<file path="config.mk">
export PLATFORM = asap7
export DESIGN_NAME = qm_fetch
export DESIGN_NICKNAME = d
export VERILOG_FILES = /design/src/rtl/qm_defs.sv /design/src/rtl/qm_fetch_fifo.sv /design/src/rtl/qm_fetch.sv
export SDC_FILE = /design/constraint.sdc
export NUM_CORES = 1
export LEC_CHECK = 0
export BUFFER_PORTS_ARGS = -buffer_cell BUFx3_ASAP7_75t_R
export CAP_MARGIN = 40
export CORE_UTILIZATION = 30
export CORNER = BC
export CTS_CLUSTER_SIZE = 40
export DETAILED_ROUTE_END_ITERATION = 16
export SYNTH_ARGS = -nofsm -noshare
export SYNTH_HDL_FRONTEND = slang
export SYNTH_SLANG_ARGS = --single-unit
</file>
<file path="constraint.sdc">
# times in ps, capacitances in fF
create_clock -name clk -period 320 [get_ports clk]
set_clock_uncertainty 20 [all_clocks]
set_input_delay 48 -clock clk [delete_from_list [all_inputs] [get_ports clk]]
set_output_delay 48 -clock clk [all_outputs]
set_load 2 [all_outputs]
</file>
<file path="src/rtl/qm_defs.sv">
// Shared fetch-path definitions: reset PC, instruction width, FIFO entry layout.
package qm_defs;

  localparam logic [31:0] QM_RESET_PC = 32'h8000_0000;
  localparam int          QM_INSN_W   = 32;

  typedef struct packed {
    logic [31:0]          pc;
    logic [QM_INSN_W-1:0] instr;
  } fetch_entry_t;

  function automatic logic [31:0] qm_align(input logic [31:0] addr);
    return addr & ~32'h3;
  endfunction

endpackage

</file>
<file path="src/rtl/qm_fetch_fifo.sv">
// Synchronous {pc, instr} FIFO between fetch and decode, with a flush that
// discards every queued entry in one cycle.
module qm_fetch_fifo
  import qm_defs::*;
#(
  parameter int DEPTH = 2
) (
  input  logic                 clk,
  input  logic                 reset,
  input  logic                 flush,
  input  logic                 push,
  input  logic [31:0]          push_pc,
  input  logic [QM_INSN_W-1:0] push_instr,
  input  logic                 pop_ready,
  output logic                 out_valid,
  output logic [31:0]          head_pc,
  output logic [QM_INSN_W-1:0] head_instr,
  output logic                 full
);

  localparam int PTR_W = (DEPTH > 1) ? $clog2(DEPTH) : 1;
  localparam int CNT_W = PTR_W + 1;

  logic [CNT_W-1:0] count;
  logic [PTR_W-1:0] rd_ptr;
  logic [PTR_W-1:0] wr_ptr;
  logic             pop;
  fetch_entry_t     mem [DEPTH];

  assign out_valid  = (count != '0);
  assign full       = (count == CNT_W'(DEPTH));
  assign pop        = out_valid && pop_ready;
  assign head_pc    = mem[rd_ptr].pc;
  assign head_instr = mem[rd_ptr].instr;

  // Caller only pushes when not full, so the count never exceeds DEPTH.
  always_ff @(posedge clk) begin
    if (reset || flush) begin
      count  <= '0;
      rd_ptr <= '0;
      wr_ptr <= '0;
    end else begin
      if (push) wr_ptr <= wr_ptr + PTR_W'(1);
      if (pop)  rd_ptr <= rd_ptr + PTR_W'(1);
      count <= count + CNT_W'(push) - CNT_W'(pop);
    end
  end

  always_ff @(posedge clk) begin
    if (push) mem[wr_ptr] <= '{pc: push_pc, instr: push_instr};
  end

endmodule

</file>
<file path="src/rtl/qm_fetch.sv">
// Instruction-fetch stage: owns the PC, drives the icache, and queues fetched
// words toward decode; redirects arriving mid-fill are parked until the fill ends.
module qm_fetch
  import qm_defs::*;
#(
  parameter logic [31:0] RESET_PC  = QM_RESET_PC,
  parameter int          BUF_DEPTH = 2
) (
  input  logic                 clk,
  input  logic                 reset,
  output logic [31:0]          icache_address,
  output logic                 icache_enable,
  input  logic                 icache_hit,
  input  logic                 icache_stall,
  input  logic [QM_INSN_W-1:0] icache_data,
  input  logic                 redirect_valid,
  input  logic [31:0]          redirect_pc,
  output logic                 out_valid,
  input  logic                 out_ready,
  output logic [31:0]          out_pc,
  output logic [QM_INSN_W-1:0] out_instr
);

  logic [31:0]          pc_q;
  logic [31:0]          pend_pc_q;
  logic                 pend_q;
  logic                 fifo_full;
  logic                 can_fetch;
  logic                 fire;
  logic                 head_valid;
  logic [31:0]          head_pc;
  logic [QM_INSN_W-1:0] head_instr;
  logic [31:0]          redirect_tgt;

  assign redirect_tgt   = qm_align(redirect_pc);
  assign can_fetch      = !fifo_full && !pend_q;
  // Enable stays up for the whole fill: the icache FSM only advances while enabled.
  assign icache_enable  = !reset && (icache_stall || can_fetch);
  assign icache_address = pc_q;
  assign fire           = icache_enable && icache_hit && !icache_stall
                          && can_fetch && !redirect_valid;

  always_ff @(posedge clk) begin
    if (reset) begin
      pc_q   <= RESET_PC;
      pend_q <= 1'b0;
    end else if (redirect_valid) begin
      if (icache_stall) begin
        pend_q <= 1'b1;
      end else begin
        pc_q   <= redirect_tgt;
        pend_q <= 1'b0;
      end
    end else if (pend_q && !icache_stall) begin
      // Fill just finished for the old line; its word is dropped.
      pc_q   <= pend_pc_q;
      pend_q <= 1'b0;
    end else if (fire) begin
      pc_q <= pc_q + 32'd4;
    end
  end

  always_ff @(posedge clk) begin
    if (redirect_valid && icache_stall) pend_pc_q <= redirect_tgt;
  end

  qm_fetch_fifo #(
    .DEPTH (BUF_DEPTH)
  ) u_fifo (
    .clk        (clk),
    .reset      (reset),
    .flush      (redirect_valid),
    .push       (fire),
    .push_pc    (pc_q),
    .push_instr (icache_data),
    .pop_ready  (out_ready),
    .out_valid  (head_valid),
    .head_pc    (head_pc),
    .head_instr (head_instr),
    .full       (fifo_full)
  );

  assign out_valid = head_valid;
  assign out_pc    = head_valid ? head_pc : '0;
  assign out_instr = head_valid ? head_instr : '0;

endmodule

</file>
==> results of run 1 <==
[registers in the layout, indices dropped and copies added (netlist names), named ones only]
| name | flops |
|---|---|
| u_fifo.mem | 124 |
| icache_address | 30 |
| u_fifo.wr_ptr | 1 |
| u_fifo.count | 2 |
| u_fifo.rd_ptr | 1 |
| pend_q | 1 |
| pend_pc_q | 30 |
[metrics by stage]
stage / util [%] / hold WS [ps] / setup WS, ps
after floorplan: - / 23.6 / 49.0
after global placement: 33.6 / 24.5 / 44.2
after detailed placement: 33.6 / 24.5 / 43.5
after CTS: 38.1 / 0.386 / 11.7
after global routing: 38.1 / 1.29 / 2.58
final: 38.1 / 4.70 / 15.4
[layer usage]
metal  wire length [um]  part of all wire [%]
M2                 1350                    43
M3                 1390                    45
M4                  265                   8.5
M5                   98                   3.2
M6                    0                     0
M7                    0                     0
[cell type report]
cell class              count  area (um2)
well taps                 156        4.55
clock inverters             7       0.962
tie cells                   4       0.175
inverters                 113        4.94
clock buffers              25        5.00
repair buffers            384        31.4
multi-input cells         680        67.0
flip-flops and latches    190        55.4
fillers                  2191         275
[worst max path at each step]
stage	cells after the start	end
2_1_floorplan	8	icache_address[21]
3_3_place_gp	7	icache_address[18]
3_5_place_dp	7	icache_address[17]
4_1_cts	4	out_instr[7]
5_1_grt	4	out_instr[7]
6_report	4	out_instr[7]
[worst register-to-register path: cells and delay by family (launching register included)]
family	cells	stage delay [ps]
simple gates	3	121
flops	1	53
compound gates	3	51
buf+inv	1	21
[what timing repair did]
item | CTS | global route
hold buffers | 192 | 0
hold endpoints to repair | 125 | 0
setup endpoints to repair | 0 | 0
setup buffers | 0 | 0
[cell usage in the layout, fill, tap and decap left out, drive strengths merged, types with 25 or more instances in the layout]
master / synthesis / routed
AO21: 108 / 108
AND2: 46 / 46
OA21: 92 / 92
NAND2: 135 / 135
OR3: 26 / 26
OA211: 101 / 101
OAI21: 25 / 25
DFFHQN: 190 / 190
BUF: 93 / 409
NOR2: 75 / 75
INV: 113 / 119
[power by group]
part | internal [W] | leakage, nW | total (W) | switching [W]
sequential | 0.00109 | 30.1 | 0.00120 | 0.000103
clock | 0.000454 | 5.36 | 0.000814 | 0.000360
combinational | 0.000330 | 78.3 | 0.000533 | 0.000202
total | 0.00188 | 114 | 0.00254 | 0.000666
[cells by family after synthesis]
group	after synthesis
xor+xnor	5
other cells	1
simple gates	322
buf+inv	206
compound gates	353
flops	190
==> summary.md, run 1 <==
| Metric | Value |
|---|---|
| Worst-Margin Slew | `101 ps` |
| Status | `completed` |
| TritonCTS clock tree | `built` |
| Drt pass-1 iters | `4` |
| XOR/XNOR Fraction of Synth Area | `0.597%` |
| Synth cell count leaders | `190 x DFFHQNx1, 135 x NAND2x1, 113 x INVx1` |
| Placement Cell Area | `149 um2` |
| Clock latency on the worst-skew pair | `between 60 and 70 ps` |
| Fmax achieved | `3.28 GHz` |
| Layout Cell Area excl Fill | `around 170 um2` |
| Cell count after placement | `around 1300` |
| Hold Crit Endpoint | `u_fifo.count[1]` |
| ANT nets after route | `0` |
| GR Layer Usage M2 | `approximately 17%` |
| Max-slew violation count | `0` |
| Total Power | `~0.0025 W` |
| Final setup fails | `0` |
| Setup Crit Path Kind | `reg2out` |
| Largest net degree at the start of global routing | `59` |
| Largest area contributor in the netlist | `DFFHQNx1` |
| Top cell type's share of synthesized area | `41.3%` |
| Most frequent CP cell | `BUFx3` |
| Endpoint arrival time on the critical path | `around 240 ps` |
| Post-DP HPWL | `2130 um` |
| Synth area leaders | `DFFHQNx1 41%, NAND2x1 8.8%, OA211x2 8.8%` |
| CTS Buf Count | `17` |
| Vias in the first global route | `~9600` |
| Top_reg_cell synth | `DFFHQNx1` |
| Crit-path leading delay family | `flip-flops` |
| Grt total ovfl | `0` |
| Largest family of logic cells by synthesized area | `compound AO/OA/AOI/OAI gates` |
| Nets@finish | `1460` |
| GR peak layer | `M2` |
| Avg Cell Area, Syn | `~0.12 um2` |
| Slew margin rel. | `between 60% and 70%` |
| Finished Layout Cells | `about 1600` |
| GRT Total Usage | `around 7.1%` |
| Row count | `78` |
| Post-synthesis simple-gate area fraction | `between 20% and 30%` |
| CP max stage cell | `DFFHQNx1` |
| Hold Path Class | `in2reg` |
| Compound-cell area share of the yosys netlist | `between 20% and 30%` |
| Post-synth ARST share | `0%` |
| IO buf count | `about 160` |
| Adder-cell area share of the yosys netlist | `0%` |
| Placer Congestion | `between 0.5 and 0.6` |
| Pwr dens | `around 15000 mW/mm2` |
| Path depth of the worst reg2reg path | `7` |
| Via count | `10400` |
| Fin crit period | `slightly above 300 ps` |
| VDD IR max | `approximately 5 mV` |
| Ratio of cells with drive above 1 in the final layout | `a little under half` |
| Initial DRC count | `211` |
| Diode count | `0` |
| Seq/Total Area, Yosys | `between 40% and 50%` |
| Crit-path max FO | `46` |
| Buf/Inv on CP | `2` |
| Critical Path, Cell by Cell | `NAND2x1 > BUFx3 > OA211x2 > BUFx3` |
| Period utilization | `about 95%` |
| Global routing usage on M3 | `a little over an eighth` |
| Netlist cell types | `31` |
| Core Region | `roughly 440 um2` |
| Top-level port count | `between 150 and 200` |
| Drt drc | `0` |
| Pleak | `114 nW` |
| Top-count cell post-synth | `DFFHQNx1` |
| Synth Warn # | `1` |
| Clock tree buffer depth | `2` |
| Hold Startpoint | `reset` |
| Post-CTS sizing | `0` |
| CP Capture Type | `output pin` |
| Syn-to-layout area delta | `26.2%` |
| CTS clk-pin slew, worst paths | `14 ps` |
| Mapped Area | `134 um2` |
| Flop and latch count out of synthesis | `190` |
| Crit start category | `flop` |
| Drt wl/cell | `approximately 2.0 um` |
| Sum Neg Setup Slack | `0 ps` |
| Register-to-register setup slack | `42 ps` |
| Worst R2R Start | `icache_address[3]` |
| CP peak stage delay | `between 50 and 60 ps` |
| GR Layer Usage M4 | `2.27%` |
| Vias/cell | `roughly 6.7` |
| Clk sinks | `190` |
| Initial core utilization | `roughly 30%` |
| Die area | `between 500 and 600 um2` |
| Die width | `23.2 um` |
| First-pass GRT wire length | `approximately 4900 um` |
| FF-to-FF End | `icache_address[18]` |
| Syn Inst Count | `about 1100` |
| Crit path launch | `u_fifo.count[1]` |
| Crit path required time | `approximately 250 ps` |
| CTS H-tree lvls | `4` |
| Max Cap Viol | `0` |
| Hold Path Depth | `4` |
| Routed wire length | `a little over 3000 um` |
| Final hold vios | `0` |
| Clock root buffer master | `BUFx4` |
| Die height | `between 20 and 25 um` |
| RSZ-0062 raised after global routing | `no` |
Power figures use the tool's default switching activity.
==> inputs of run 2 (changes only) <==
Settings changed: CORE_UTILIZATION 30 to 58, PLACE_DENSITY from default to 0.82, RECOVER_POWER from default to 25, SYNTH_HIERARCHICAL from default to 1, SYNTH_MINIMUM_KEEP_SIZE from default to 0.
==> run 2 against run 1 <==
Against the previous run:
- register-to-register slack worse by 28 ps
- worst hold slack lost 2.3 ps
- utilization increased by 33 points
- via count increased by 3.3%
- first-iteration DRC count is 24% lower
- largest cell class unchanged
==> summary.md, run 2 <==
| Metric | Value |
|---|---|
| ANT nets after route | `0 (unchanged)` |
| FF-to-FF End | `u_fifo/mem[1][0]` |
| Max FFs per register | `128 (+3.2%)` |
| Initial DRC count | `161 (-24%)` |
| Vias in the first global route | `9738 (+1.9%)` |
| Fmax achieved | `3.27 GHz (-0.36%)` |
| Status | `completed` |
| CTS Buf Count | `17 (unchanged)` |
| Die area | `321 um2 (-40%)` |
| Path depth of the worst reg2reg path | `11 (+4)` |
| Max Cap Viol | `0 (unchanged)` |
| Slew margin rel. | `63.7% (-4.7 points)` |
| Synth area leaders | `DFFHQNx1 39%, NOR2x1 9.9%, AO21x2 7.4%` |
| Post-synth ARST share | `0% (unchanged)` |
| CP max stage cell | `DFFHQNx1` |
| Mapped Area | `147 um2 (+9.3%)` |
| Top-count cell post-synth | `DFFHQNx1` |
| IO buf count | `163 (+1.2%)` |
| Layout Cell Area excl Fill | `176 um2 (+4.1%)` |
| Fin crit period | `306 ps (+1.09 ps)` |
| Commonest non-fill, non-tap cell in the layout | `DFFHQNx1` |
| Total Power | `0.00263 W (+3.4%)` |
| Most frequent CP cell | `NOR2x1` |
| Worst R2R Start | `u_fifo/count[1]` |
| Commonest cells after routing, fill and taps aside | `193 x DFFHQNx1, 190 x BUFx2, 167 x NOR2x1` |
| GRT Total Usage | `10.6% (+3.5 points)` |
| Crit-path leading delay family | `simple AND/OR/NAND/NOR gates` |
| Grt total ovfl | `0 (unchanged)` |
| Diode count | `0 (unchanged)` |
| Placement Cell Area | `158 um2 (+5.8%)` |
| Vias/cell | `6.79 (+1.6%)` |
| Drt drc | `0 (unchanged)` |
| Top-level port count | `168 (unchanged)` |
| Register-to-register setup slack | `14 ps (-28 ps)` |
| Clock root buffer master | `BUFx4` |
| Die width | `17.9 um (-23%)` |
| Post-DP HPWL | `1900 um (-11%)` |
| Clock latency on the worst-skew pair | `65 ps (about the same)` |
| CTS H-tree lvls | `4 (unchanged)` |
| Drt pass-1 iters | `3 (-1)` |
| Final hold vios | `0 (unchanged)` |
| Reg with most FFs | `u_fifo/mem` |
| Clock tree buffer depth | `2 (unchanged)` |
| RSZ-0062 raised after global routing | `no` |
| DP Worst Slack | `33.8 ps (-9.70 ps)` |
| CTS clk-pin slew, worst paths | `16 ps (+2 ps)` |
| Avg Cell Area, Syn | `0.125 um2 (+0.58%)` |
| Syn Inst Count | `1170 (+8.6%)` |
| Synth Warn # | `33 (+32)` |
| CP peak stage delay | `50 ps (-4 ps)` |
| Final setup fails | `0 (unchanged)` |
| Pwr dens | `14900 mW/mm2 (-0.65%)` |
| Top cell type's share of synthesized area | `38.5% (-2.7 points)` |
| First-pass GRT wire length | `4560 um (-6.5%)` |
| Crit start category | `flop` |
| Endpoint arrival time on the critical path | `346 ps (+109 ps)` |
| Worst-Margin Slew | `116 ps (+15.1 ps)` |
| Seq/Total Area, Yosys | `38.5% (-2.7 points)` |
| Top_reg_cell synth | `DFFHQNx1` |
| Largest area contributor in the netlist | `DFFHQNx1` |
| Crit-path max FO | `28 (-39%)` |
| Hold Crit Endpoint | `pend_pc_q[26]` |
| Post-CTS sizing | `0 (unchanged)` |
| Placer Congestion | `0.524 (-5.1%)` |
| Drt wl/cell | `1.81 um (-9.3%)` |
| Crit path required time | `360 ps (+108 ps)` |
| TritonCTS clock tree | `built` |
| Fin util | `71.0% (+33 points)` |
| VDD IR max | `5.45 mV (+8.3%)` |
| Row count | `58 (-26%)` |
| Netlist cell types | `40 (+29%)` |
| Synth cell count leaders | `194 x DFFHQNx1, 166 x NOR2x1, 112 x INVx1` |
| Clk sinks | `194 (+2.1%)` |
| Final worst slack | `14.3 ps (-1.09 ps)` |
| Core Region | `249 um2 (-44%)` |
| CP Capture Type | `flop` |
| Nets@finish | `1525 (+4.5%)` |
| Hold Startpoint | `redirect_pc[26]` |
| Critical Path, Cell by Cell | `INVx1 > AND2x2 > OA21x2 > NOR2x1 > AND4x1 > INVx3 > NOR2x1 > BUFx6f > NOR2x1 > AO21x1 > BUFx2` |
| Largest net degree at the start of global routing | `68 (+15%)` |
| Via count | `10800 (+3.3%)` |
| Setup Crit Path Kind | `reg2reg` |
| Period utilization | `95.5% (+0.34 points)` |
| Ratio of cells with drive above 1 in the final layout | `48.4% (+0.47 points)` |
| Buf/Inv on CP | `4 (+2)` |
| Die height | `17.9 um (-23%)` |
| Initial core utilization | `59.0% (+29 points)` |
| Pleak | `114 nW (about the same)` |
| Sum Neg Setup Slack | `0 ps (unchanged)` |
| Max-slew violation count | `0 (unchanged)` |
| Routed wire length | `2870 um (-7.9%)` |
| Syn-to-layout area delta | `20.2%` |
| Flop and latch count out of synthesis | `194 (+2.1%)` |
| Hold Path Depth | `4 (unchanged)` |
| Hold Path Class | `in2reg` |
run 2: changes by cell type in the layout (fill, tap and decap cells not counted), sizes merged, moves of 4 or more:
cell and delta:
AND3 +11, AND2 +29, NOR2 +92, BUF -38, OR3 +8, OAI21 -6
NAND2 -55, CKINVDC +4, DFFHQN +4, AO21 +71, AOI21 +7, OA211 -71
run 2: routing by layer:
metal  up-vias  GRT usage [%]  wire (um)
M5           0           2.47         74
M7           -              0          0
M4          98           2.45        288
M3         616           21.7       1400
M1        4425              -          -
M6           0              0          0
M2        5617           24.8       1100
run 2: how the worst max path moves through the flow:
stage | endpoint | depth (start not counted) | startpoint
4_1_cts | out_instr[0] | 5 | flop
6_report | u_fifo/mem[1][0] | 11 | u_fifo/count[1]
3_5_place_dp | u_fifo/mem[0][61] | 9 | u_fifo/count[1]
5_1_grt | u_fifo/mem[1][0] | 11 | u_fifo/count[1]
2_1_floorplan | u_fifo/mem[1][62] | 9 | redirect_valid
3_3_place_gp | u_fifo/mem[0][61] | 9 | u_fifo/count[1]
run 2: kinds of logic (layout without fill, tap and decap cells):
family / after synthesis / in the layout / synth area share, %
buf+inv: 202 / 495 / 9.88
xor+xnor: 5 / 5 / 0.546
other cells: 1 / 6 / 0.0298
flops: 194 / 194 / 38.5
compound gates: 356 / 356 / 25.9
simple gates: 412 / 412 / 25.1
run 2: metrics by stage:
stage	cells	hold slack, ps
finish	1584	2.42
global route	1584	0.0193
CTS	1573	0.0867
detailed placement	1391	24.9
global placement	1391	24.5
floorplan	1175	22.3
run 2: report_power, final:
group	switching, W	total [W]	leakage, nW	internal [W]
clock	0.000384	0.000833	5.56	0.000449
combinational	0.000216	0.000580	79.2	0.000364
sequential	0.000109	0.00122	29.1	0.00111
run 2: what timing repair did:
action,CTS,global route
hold buffers,150,4
endpoints found under the setup margin,0,32
hold endpoints to repair,116,4
setup buffers,0,7
run 2: layout make-up:
cell class              instances  area, um2
fillers                      1280       72.2
inverters                     113       4.97
clock buffers                  21       4.71
clock inverters                11       2.26
repair buffers                350       28.7
tie cells                       6      0.262
well taps                     116       3.38
multi-input cells             773       75.6
flip-flops and latches        194       56.6
run 2: tightest hold or removal path: cells and delay by family:
| family | cells | cell delay (ps) |
|---|---|---|
| AOI/OAI and AO/OA | 1 | 15 |
| buffers and inverters | 3 | 35 |
==> inputs of run 3 (changes only) <==
==> constraint.sdc (replaced) <==
# times in ps, capacitances in fF
create_clock -name clk -period 320 [get_ports clk]
set_clock_uncertainty 20 [all_clocks]
set_input_delay 16 -clock clk [delete_from_list [all_inputs] [get_ports clk]]
set_output_delay 16 -clock clk [all_outputs]
set_load 2 [all_outputs]
==> run 3 against run 2 <==
Against the previous run:
- utilization increased by 5.9 points
- sequential share of layout area decreased by 2.4 points
- fmax increased by 0.26%
- via count increased by 12%
- register-to-register slack improved by 2 ps
- first-iteration DRC count increased by 37%
- setup slack improved by 0.81 ps
- cell count increased by 13%
- design area increased by 8.3%
- global-route usage increased by 1.4 points
- flip-flop and latch count unchanged
- sequential power about the same
- highest routed layer unchanged
==> summary.md, run 3 (same netlist as run 2, synthesis figures left out) <==
| Metric | Value |
|---|---|
| Status | `completed` |
| Max FFs per register | `128 (unchanged)` |
| CTS H-tree lvls | `4 (unchanged)` |
| ANT nets after route | `0 (unchanged)` |
| Vias in the first global route | `10700 (+10%)` |
| Fillers | `1099 (-14%)` |
| Endpoint arrival time on the critical path | `269 ps (-77 ps)` |
| Global routing usage on M3 | `25.9% (+4.2 points)` |
| Clk sinks | `194 (unchanged)` |
| Fmax achieved | `3.28 GHz (+0.26%)` |
| Placer Congestion | `0.527 (+0.65%)` |
| GRT Total Usage | `11.9% (+1.4 points)` |
| Diode count | `0 (unchanged)` |
| Clock tree buffer depth | `2 (unchanged)` |
| Crit start category | `flop` |
| Path depth of the worst reg2reg path | `11 (unchanged)` |
| Initial DRC count | `221 (+37%)` |
| First-pass GRT wire length | `5100 um (+12%)` |
| Nets@finish | `1729 (+13%)` |
| Max Cap Viol | `0 (unchanged)` |
| CTS Buf Count | `17 (unchanged)` |
| Grt total ovfl | `0 (unchanged)` |
| Commonest non-fill, non-tap cell in the layout | `BUFx2` |
| Clock latency on the worst-skew pair | `65 ps (about the same)` |
| GR Layer Usage M4 | `2.80% (+0.35 points)` |
| Period utilization | `95.3% (-0.25 points)` |
| Register-to-register setup slack | `16 ps (+2 ps)` |
| Die height | `17.9 um (unchanged)` |
| RSZ-0062 raised after global routing | `no` |
| Drt drc | `0 (unchanged)` |
| Clock root buffer master | `BUFx4` |
| GR Layer Usage M2 | `26.6% (+1.9 points)` |
| Vias/cell | `6.72 (-0.97%)` |
| Pleak | `122 nW (+7.5%)` |
| Routed wire length | `3370 um (+17%)` |
| CP Capture Type | `output pin` |
| Crit-path max FO | `128 (+360%)` |
| IO buf count | `163 (unchanged)` |
| GR peak layer | `M2` |
| Crit path required time | `284 ps (-76 ps)` |
| Ratio of cells with drive above 1 in the final layout | `54.7% (+6.4 points)` |
| Reg with most FFs | `u_fifo/mem` |
| Pwr dens | `14000 mW/mm2 (-5.8%)` |
| Sum Neg Setup Slack | `0 ps (unchanged)` |
| Hold Path Class | `in2reg` |
| Max-slew violation count | `0 (unchanged)` |
| Via count | `12000 (+12%)` |
| CTS clk-pin slew, worst paths | `18 ps (+2 ps)` |
| Worst R2R Start | `u_fifo/count[1]` |
| Core Region | `249 um2 (unchanged)` |
| Die area | `321 um2 (unchanged)` |
| Row count | `58 (unchanged)` |
| Post-DP HPWL | `1900 um (-0.24%)` |
| Top-level port count | `168 (unchanged)` |
| Post-CTS sizing | `0 (unchanged)` |
| Crit path capture | `out_pc[17]` |
| Initial core utilization | `59.0% (unchanged)` |
| Commonest cells after routing, fill and taps aside | `408 x BUFx2, 193 x DFFHQNx1, 166 x NOR2x1` |
| Setup Crit Path Kind | `reg2out` |
| WHS | `2.20 ps (-0.219 ps)` |
| Worst-Margin Slew | `186 ps (+69.3 ps)` |
| Syn-to-layout area delta | `30.1%` |
| Final setup fails | `0 (unchanged)` |
| FF-to-FF End | `u_fifo/mem[1][2]` |
| Largest net degree at the start of global routing | `129 (+90%)` |
| Fin crit period | `305 ps (-0.805 ps)` |
| Hold Path Depth | `7 (+3)` |
| Slew margin rel. | `42.0% (-22 points)` |
| VDD IR max | `5.69 mV (+4.3%)` |
| Drt pass-1 iters | `4 (+1)` |
| Final hold vios | `0 (unchanged)` |
| Drt wl/cell | `1.88 um (+4.0%)` |
| TritonCTS clock tree | `built` |
| Die width | `17.9 um (unchanged)` |
==> run 3: cell count changes in the layout (fill, tap and decap cells not counted) <==
| cell | previous run | this run |
|---|---|---|
| BUFx6f | 14 | 8 |
| INVx6 | 0 | 1 |
| NOR2x1 | 167 | 166 |
| CKINVDCx8 | 0 | 1 |
| BUFx2 | 190 | 408 |
| BUFx3 | 146 | 137 |
| INVx8 | 1 | 2 |
| INVx3 | 3 | 2 |
| BUFx12 | 2 | 1 |
| NOR2x2 | 0 | 1 |
==> run 3: stage by stage <==
step           cell area [um2]  instances  utilization, %  total power (W)  setup slack (ps)
6_report                   191       1788            76.8          0.00268              15.1
5_1_grt                    191       1788            76.8          0.00275              7.95
4_1_cts                    186       1705            74.6          0.00265              18.6
3_5_place_dp               158       1386            63.5          0.00178              32.8
3_3_place_gp               158       1386            63.5          0.00177              34.4
2_1_floorplan              147       1175               -          0.00170              64.1
==> run 3: area by class of cell <==
type,instances,area (um2),area share [%]
multi-input cells,773,75.6,39.6
flip-flops and latches,194,56.6,29.6
clock buffers,19,4.04,2.11
tie cells,6,0.262,0.137
clock inverters,13,2.77,1.45
inverters,113,4.97,2.60
repair buffers,554,43.3,22.7
well taps,116,3.38,1.77
==> run 3: worst min-delay path by stage <==
| stage | start | end |
|---|---|---|
| after floorplan | icache_data[0] | u_fifo/mem[1][0] |
| after global placement | redirect_pc[31] | pend_pc_q[31] |
| after detailed placement | redirect_pc[24] | pend_pc_q[24] |
| after CTS | redirect_pc[18] | pend_pc_q[18] |
| after global routing | redirect_pc[27] | pend_pc_q[27] |
| final | redirect_pc[27] | pend_pc_q[27] |
==> run 3: report_power, final <==
part	switching, W	total (W)	internal (W)
registers	0.000111	0.00122	0.00111
clock network	0.000402	0.000798	0.000396
logic	0.000244	0.000665	0.000422
total	0.000756	0.00268	0.00193
==> run 3: worst max-delay path, cell delays in order (launching register included) <==
cell	delay, ps
DFFHQNx3	51
BUFx24	32
NAND2x1	25
OA21x2	19
AND2x2	16
BUFx3	14
==> run 3: metal layers <==
metal / vias to the layer above / wire, um
M3: 780 / 1770
M2: 6295 / 1180
M4: 115 / 329
M1: 4833 / -
M6: 0 / 0
M5: 0 / 84
M7: - / 0
==> run 3: timing repair <==
| item | in CTS | in global routing |
|---|---|---|
| hold buffers | 287 | 83 |
| endpoints found under the hold margin | 130 | 59 |
| setup buffers | 0 | 0 |
| endpoints found under the setup margin | 0 | 0 |
